**src/rtl/rs_alu_pool.sv**
```systemverilog
// rs_alu_pool: shared-pool ALU reservation station.
//
// Holds up to DEPTH instructions from the dispatcher, wakes their operands
// by snooping CDB_N result buses, and issues the oldest ready entry into a
// registered valid/ready output stage feeding one ALU.
//
// Ports:
//   clk, rst            clock, synchronous active-high reset
//   rdy                 global enable; low freezes all state
//   flush               discard all entries and the output register
//   alloc_*             dispatcher allocation port (valid/ready + fields)
//   cdb_valid/tag/data  packed result buses, bus 0 in the LSBs
//   issue_*             registered issue port to the ALU (valid/ready + fields)
//   occupancy           number of busy entries
//
// Build option:
//   RS_ALU_WAKEUP_FWD_EN  when defined, an entry whose locked operands all
//                         match a valid CDB tag this cycle may issue at that
//                         same edge, with the CDB data captured directly.
module rs_alu_pool #(
  parameter int DEPTH    = 4,
  parameter int CDB_N    = 3,
  parameter int TAG_W    = 5,
  parameter int UNLOCKED = 0,
  parameter int DATA_W   = 32,
  parameter int ADDR_W   = 32,
  parameter int OP_W     = 6,
  parameter int RADDR_W  = 5
) (
  input  logic                      clk,
  input  logic                      rst,
  input  logic                      rdy,
  input  logic                      flush,
  input  logic                      alloc_valid,
  output logic                      alloc_ready,
  input  logic [ADDR_W-1:0]         alloc_pc,
  input  logic [OP_W-1:0]           alloc_op,
  input  logic [TAG_W-1:0]          alloc_tagx,
  input  logic [TAG_W-1:0]          alloc_tagy,
  input  logic [TAG_W-1:0]          alloc_tagw,
  input  logic [DATA_W-1:0]         alloc_datax,
  input  logic [DATA_W-1:0]         alloc_datay,
  input  logic [RADDR_W-1:0]        alloc_target,
  input  logic [CDB_N-1:0]          cdb_valid,
  input  logic [CDB_N*TAG_W-1:0]    cdb_tag,
  input  logic [CDB_N*DATA_W-1:0]   cdb_data,
  output logic                      issue_valid,
  input  logic                      issue_ready,
  output logic [ADDR_W-1:0]         issue_pc,
  output logic [OP_W-1:0]           issue_op,
  output logic [DATA_W-1:0]         issue_datax,
  output logic [DATA_W-1:0]         issue_datay,
  output logic [TAG_W-1:0]          issue_tagw,
  output logic [RADDR_W-1:0]        issue_target,
  output logic [$clog2(DEPTH):0]    occupancy
);

  localparam int CNT_W = $clog2(DEPTH) + 1;
  localparam int IDX_W = $clog2(DEPTH);
  localparam logic [TAG_W-1:0] TAG_FREE = TAG_W'(UNLOCKED);

  typedef struct packed {
    logic [ADDR_W-1:0]  pc;
    logic [OP_W-1:0]    op;
    logic [TAG_W-1:0]   tagx;
    logic [TAG_W-1:0]   tagy;
    logic [TAG_W-1:0]   tagw;
    logic [DATA_W-1:0]  datax;
    logic [DATA_W-1:0]  datay;
    logic [RADDR_W-1:0] target;
    logic [CNT_W-1:0]   rank;   // 0 = oldest
  } entry_t;

  typedef struct packed {
    logic              hit;
    logic [DATA_W-1:0] data;
  } snoop_t;

  // Lowest-index valid bus carrying `tag` wins; scanning downward lets the
  // last (lowest) match overwrite any higher one.
  function automatic snoop_t snoop(input logic [TAG_W-1:0] tag);
    snoop_t s;
    s = '0;
    if (tag != TAG_FREE) begin
      for (int b = CDB_N - 1; b >= 0; b--) begin
        if (cdb_valid[b] && cdb_tag[b*TAG_W +: TAG_W] == tag) begin
          s.hit  = 1'b1;
          s.data = cdb_data[b*DATA_W +: DATA_W];
        end
      end
    end
    return s;
  endfunction

  entry_t            ent_q  [DEPTH];
  logic [DEPTH-1:0]  busy_q;

  snoop_t            sx     [DEPTH];
  snoop_t            sy     [DEPTH];
  logic [DATA_W-1:0] cur_x  [DEPTH];
  logic [DATA_W-1:0] cur_y  [DEPTH];
  logic [DEPTH-1:0]  elig;
  snoop_t            ax, ay;
  logic [CNT_W-1:0]  occ;
  logic              free_found;
  logic [IDX_W-1:0]  free_idx;
  logic              sel_found;
  logic [IDX_W-1:0]  sel_idx;
  logic [CNT_W-1:0]  sel_rank;
  logic              do_issue;
  logic              do_alloc;
  logic [CNT_W-1:0]  alloc_rank;

  // NOTE: every always_comb output gets a default first so no path leaves
  // it unassigned, which would otherwise infer a latch.
  always_comb begin
    occ        = '0;
    free_found = 1'b0;
    free_idx   = '0;
    sel_found  = 1'b0;
    sel_idx    = '0;
    sel_rank   = '0;
    elig       = '0;
    ax         = snoop(alloc_tagx);
    ay         = snoop(alloc_tagy);
    for (int i = 0; i < DEPTH; i++) begin
      sx[i]    = snoop(ent_q[i].tagx);
      sy[i]    = snoop(ent_q[i].tagy);
      // Operand value as it will be after this edge's wake-up.
      cur_x[i] = sx[i].hit ? sx[i].data : ent_q[i].datax;
      cur_y[i] = sy[i].hit ? sy[i].data : ent_q[i].datay;
      occ      = occ + CNT_W'(busy_q[i]);
`ifdef RS_ALU_WAKEUP_FWD_EN
      elig[i]  = busy_q[i] && (ent_q[i].tagx == TAG_FREE || sx[i].hit)
                           && (ent_q[i].tagy == TAG_FREE || sy[i].hit);
`else
      elig[i]  = busy_q[i] && ent_q[i].tagx == TAG_FREE
                           && ent_q[i].tagy == TAG_FREE;
`endif
      if (!busy_q[i] && !free_found) begin
        free_found = 1'b1;
        free_idx   = IDX_W'(i);
      end
      if (elig[i] && (!sel_found || ent_q[i].rank < sel_rank)) begin
        sel_found = 1'b1;
        sel_idx   = IDX_W'(i);
        sel_rank  = ent_q[i].rank;
      end
    end
  end

  assign occupancy   = occ;
  assign alloc_ready = rdy && (occ != CNT_W'(DEPTH));
  assign do_issue    = rdy && sel_found && (!issue_valid || issue_ready);
  assign do_alloc    = alloc_valid && alloc_ready;
  // A same-cycle departure shrinks the queue the new entry joins.
  assign alloc_rank  = occ - CNT_W'(do_issue);

  // NOTE: sequential state uses non-blocking assignments only, so every
  // entry sees the pre-edge values of its neighbours and the select logic.
  always_ff @(posedge clk) begin
    if (rst || flush) begin
      // NOTE: the entry array is reset in full (tags unlocked, data zeroed)
      // rather than only the busy bits, so a fresh pool is fully defined.
      busy_q <= '0;
      for (int i = 0; i < DEPTH; i++) begin
        ent_q[i]      <= '0;
        ent_q[i].tagx <= TAG_FREE;
        ent_q[i].tagy <= TAG_FREE;
      end
      issue_valid  <= 1'b0;
      issue_pc     <= '0;
      issue_op     <= '0;
      issue_datax  <= '0;
      issue_datay  <= '0;
      issue_tagw   <= '0;
      issue_target <= '0;
    end else if (rdy) begin
      for (int i = 0; i < DEPTH; i++) begin
        if (do_issue && sel_idx == IDX_W'(i)) begin
          busy_q[i] <= 1'b0;
        end else if (busy_q[i]) begin
          if (sx[i].hit) begin
            ent_q[i].tagx  <= TAG_FREE;
            ent_q[i].datax <= sx[i].data;
          end
          if (sy[i].hit) begin
            ent_q[i].tagy  <= TAG_FREE;
            ent_q[i].datay <= sy[i].data;
          end
          if (do_issue && ent_q[i].rank > sel_rank)
            ent_q[i].rank <= ent_q[i].rank - 1'b1;
        end
        // The free slot is never the selected one, so no conflict above.
        if (do_alloc && free_idx == IDX_W'(i)) begin
          busy_q[i]       <= 1'b1;
          ent_q[i].pc     <= alloc_pc;
          ent_q[i].op     <= alloc_op;
          ent_q[i].tagw   <= alloc_tagw;
          ent_q[i].target <= alloc_target;
          ent_q[i].rank   <= alloc_rank;
          ent_q[i].tagx   <= ax.hit ? TAG_FREE : alloc_tagx;
          ent_q[i].datax  <= ax.hit ? ax.data  : alloc_datax;
          ent_q[i].tagy   <= ay.hit ? TAG_FREE : alloc_tagy;
          ent_q[i].datay  <= ay.hit ? ay.data  : alloc_datay;
        end
      end

      if (do_issue) begin
        issue_valid  <= 1'b1;
        issue_pc     <= ent_q[sel_idx].pc;
        issue_op     <= ent_q[sel_idx].op;
        issue_datax  <= cur_x[sel_idx];
        issue_datay  <= cur_y[sel_idx];
        issue_tagw   <= ent_q[sel_idx].tagw;
        issue_target <= ent_q[sel_idx].target;
      end else if (issue_valid && issue_ready) begin
        issue_valid <= 1'b0;
      end
    end
  end

endmodule

```
**config.mk**
```make
export PLATFORM = asap7
export DESIGN_NAME = rs_alu_pool
export DESIGN_NICKNAME = d
export VERILOG_FILES = /design/src/rtl/rs_alu_pool.sv
export SDC_FILE = /design/constraint.sdc
export NUM_CORES = 2
export LEC_CHECK = 0
export BUFFER_PORTS_ARGS = -buffer_cell BUFx2_ASAP7_75t_R
export CORE_MARGIN = 1.5
export CORE_UTILIZATION = 57
export CORNER = BC
export CTS_BUF_LIST = BUFx8_ASAP7_75t_R
export DETAILED_ROUTE_END_ITERATION = 10
export GPL_TIMING_DRIVEN = 0
export PLACE_DENSITY = 0.81
export SYNTH_ARGS = -nofsm -noshare
export SYNTH_HDL_FRONTEND = slang
export SYNTH_SLANG_ARGS = --single-unit
```
**constraint.sdc**
```tcl
# times in ps, capacitances in fF
create_clock -name clk -period 410 [get_ports clk]
set_clock_uncertainty 5 [all_clocks]
set_input_delay 41 -clock clk [delete_from_list [all_inputs] [get_ports clk]]
set_output_delay 41 -clock clk [all_outputs]
set_load 2 [all_outputs]
```
==> implementation parameters <==
Parameter                              Value

Power and ir drop
  Worst ir drop on vdd    3400 µV
  Pwr per Cell Area    7190 nW/µm²
  Power consumption    5.08 mW
  Cell leakage power    531 nW

Cells and area
  Commonest cells after routing, fill and taps aside    BUFx2, DFFHQNx1, OA211x2, AO21x1, INVx1
  Net count of the finished layout    5963
  Area growth syn-to-layout    12.7%
  Antenna Cells    0
  Share of layout cells above drive strength 1    45.3%
  # fillers    5576
  Most frequent standard cell in the layout excluding fill and tap cells    BUFx2
  Number of standard cells in the layout, taps in and fillers out    6085

Global routing
  GR Overflow Total    0
  First-pass GRT wire length    33000 µm
  Maximum number of pins on one net before global-route repair    13
  Vias in the first global route    50328
  Total global-route track usage    21.1%

Setup path
  Data arrival time of the worst path    551 ps
  Maximum fanout encountered on the critical timing path    8
  Critical register-to-register path endpoint    ent_q[1][9]
  R2R depth    20
  CP startpoint kind    register
  CP Launch Point    ent_q[2][85]
  Capture point of the worst path    ent_q[1][9]
  Critical Path End Type    register
  Reg-to-Reg Start    ent_q[2][85]
  Kind of critical path    register to register
  Register-to-register setup slack    -76 ps
  WP data required    475 ps

Worst hold path
  Worst hold start    alloc_target[4]
  Count of cells along the worst hold path    4
  Worst min-delay path class    primary input to register

Clock network
  Total CTS buffers    76
  CTS Sinks    617
  Max clock buf depth    3
  Clock slew at the register clock pins of the worst setup and hold paths    12 ps
  Number of levels the H-tree was split into    3
  Worst skew pair latency    78 ps
  Cell at the root of the clock tree    BUFx8
  TritonCTS clock tree    done

Drt
  Average wire per cell in the routed design    4.00 µm
  DR iter-0 viols    2280
  Sum of routed wire length over all layers    24300 µm
  Post-detailed-route count of antenna-violating nets    0
  Number of design rule violations left after detail routing    0
  Number of vias in the routed layout    60341
  Per-cell via count in the routed design    9.92
  First-pass iteration count of the detailed router    7

Yosys
  Post-synthesis compound-gate area fraction    38.8%
  Mapped Area    627 µm²
  Number of distinct library cell variants in the gate-level netlist after synthesis    49
  Syn_area_per_cell    0.123 µm²
  Net count of the mapped netlist    5355
  Top_reg_cell synth    DFFHQNx1
  Sequential cell area fraction in the yosys report    28.7%
  Cells after Synth    5112
  Area share of xor/xnor cells in the synthesized design    2.92%
  Area share of and/or/nand/nor cells after synthesis    19.1%
  Yosys warns    1
  Number of synthesized register bits    617
  Main combinational cell family by area after synthesis    compound AO/OA/AOI/OAI gates
  Proportion of synthesized flip-flops having asynchronous set or reset    0%
  Area share of fa/ha/maj cells after synthesis    0.0744%

STA
  Relative max-transition margin    71.7%
  Final worst setup slack    -76.0 ps
  Highest achievable clock rate    2.06 GHz
  Max-slew violations    0
  Final hold violation count    0
  Hold slack final    2.46 ps
  Setup TNS    -19413 ps
  Part of the cycle the worst path needs    119%
  Final Critical Period    486 ps
  RSZ-0062 raised after global routing    true
  Slew of the pin with the lowest slew margin    90.7 ps
  Final setup violation count    348

Placement
  Post-Place Cells    5669
  Worst Setup Slack post-DPL    -110 ps
  I/O Buffers    251
  Estimated wirelength of the detail-placed design    17900 µm
  Final weighted congestion in routability-driven placement    0.740

Floorplan
  Initial core utilization    57.5%
  Core area    1090 µm²
  Number of core rows    122
  Area of the die    1310 µm²
  Vertical extent of the die    36.2 µm
  I/O pins    359
  Chip Width    36.2 µm

Outcome
  Status    finished, violations left
  Failing checks    negative setup slack

Run
  Max-Cap Viols    0
==> Yosys cell counts, types with 122 or more instances <==
cell	instances	share of area (%)
AND2x2	267	3.7
AO21x1	434	6.1
AO221x1	366	8.5
BUFx2	601	7.0
DFFHQNx1	617	29
INVx1	387	2.7
NAND2x1	298	4.2
NOR2x1	249	3.5
OA211x2	575	11
OA21x2	226	3.7
OAI22x1	122	2.8
OR3x1	290	4.0
==> area by class of cell <==
type                    instances  area, µm²  area share, %
well taps                     306       8.92           1.26
clock inverters                37       2.76          0.390
repair buffers                541       46.3           6.56
inverters                     387       17.0           2.40
plain buffers                 617       51.0           7.22
multi-input cells            3480        383           54.2
clock buffers                 100       17.5           2.48
flip-flops and latches        617        180           25.5
==> timing repair <==
| item | 4_1_cts | 5_1_grt |
|---|---|---|
| endpoints found under the hold margin | 266 | 0 |
| hold buffers | 171 | 0 |
| gates resized for setup | 188 | 63 |
| setup buffers | 73 | 31 |
| cloned | 23 | 1 |
| pin swaps | 156 | 61 |
| setup endpoints to repair | 357 | 353 |
==> critical path: stages, from the launching register on <==
cell and delay (ps):
DFFHQNx2 51, INVx1 11, OR5x1 33, BUFx2 27
NOR3x2 25, OA21x2 26, BUFx3 15, AOI21x1 7
OA33x2 28, AO221x2 32, AO21x2 25, AND3x1 14
OA211x2 22, OA31x2 19, OR3x1 23, BUFx6f 15
BUFx12f 14, NAND2x2 18, BUFx6f 19, BUFx12f 14
OAI22x1 9
==> layer usage <==
layer	part of all wire [%]	global-route usage [%]	up-vias	wire [µm]
M4	22	12.5	1517	5290
M6	1.0	0.820	18	255
M3	43	38.8	7884	10400
M2	26	42.5	30781	6390
M5	7.9	9.99	208	1930
M1	-	-	19933	-
M7	0.16	0.212	-	39
==> metrics by stage <==
stage	instance area, µm²	utilization, %
floorplan	627	-
global placement	655	60.0
detailed placement	655	60.0
CTS	704	64.5
global route	707	64.8
finish	707	64.8
==> cell families (layout without fill, tap and decap cells) <==
group,after synthesis,in the layout
AND/OR/NAND/NOR,1332,1332
AO/OA/AOI/OAI,2031,2031
adder cells (fa/ha/maj),3,3
flip-flops,617,617
buffers and inverters,1015,1682
XOR/XNOR,114,114
==> how the worst min path moves through the flow <==
stage | endpoint
floorplan | ent_q[1][39]
global placement | ent_q[1][29]
detailed placement | ent_q[1][31]
CTS | ent_q[3][107]
global route | ent_q[1][6]
finish | ent_q[1][7]
==> where the power goes <==
part           leakage, nW  switching [mW]  internal, mW
clock                 16.7           0.943          1.13
sequential             102          0.0104          2.30
combinational          412           0.413         0.290
==> sequential cells by signal, summed over array words and instances (netlist names) <==
register,cells
issue_valid,1
issue_datay,32
issue_datax,32
issue_op,6
issue_pc,32
ent_q,500
issue_tagw,5
issue_target,5
busy_q,4
Power figures use the tool's default switching activity.
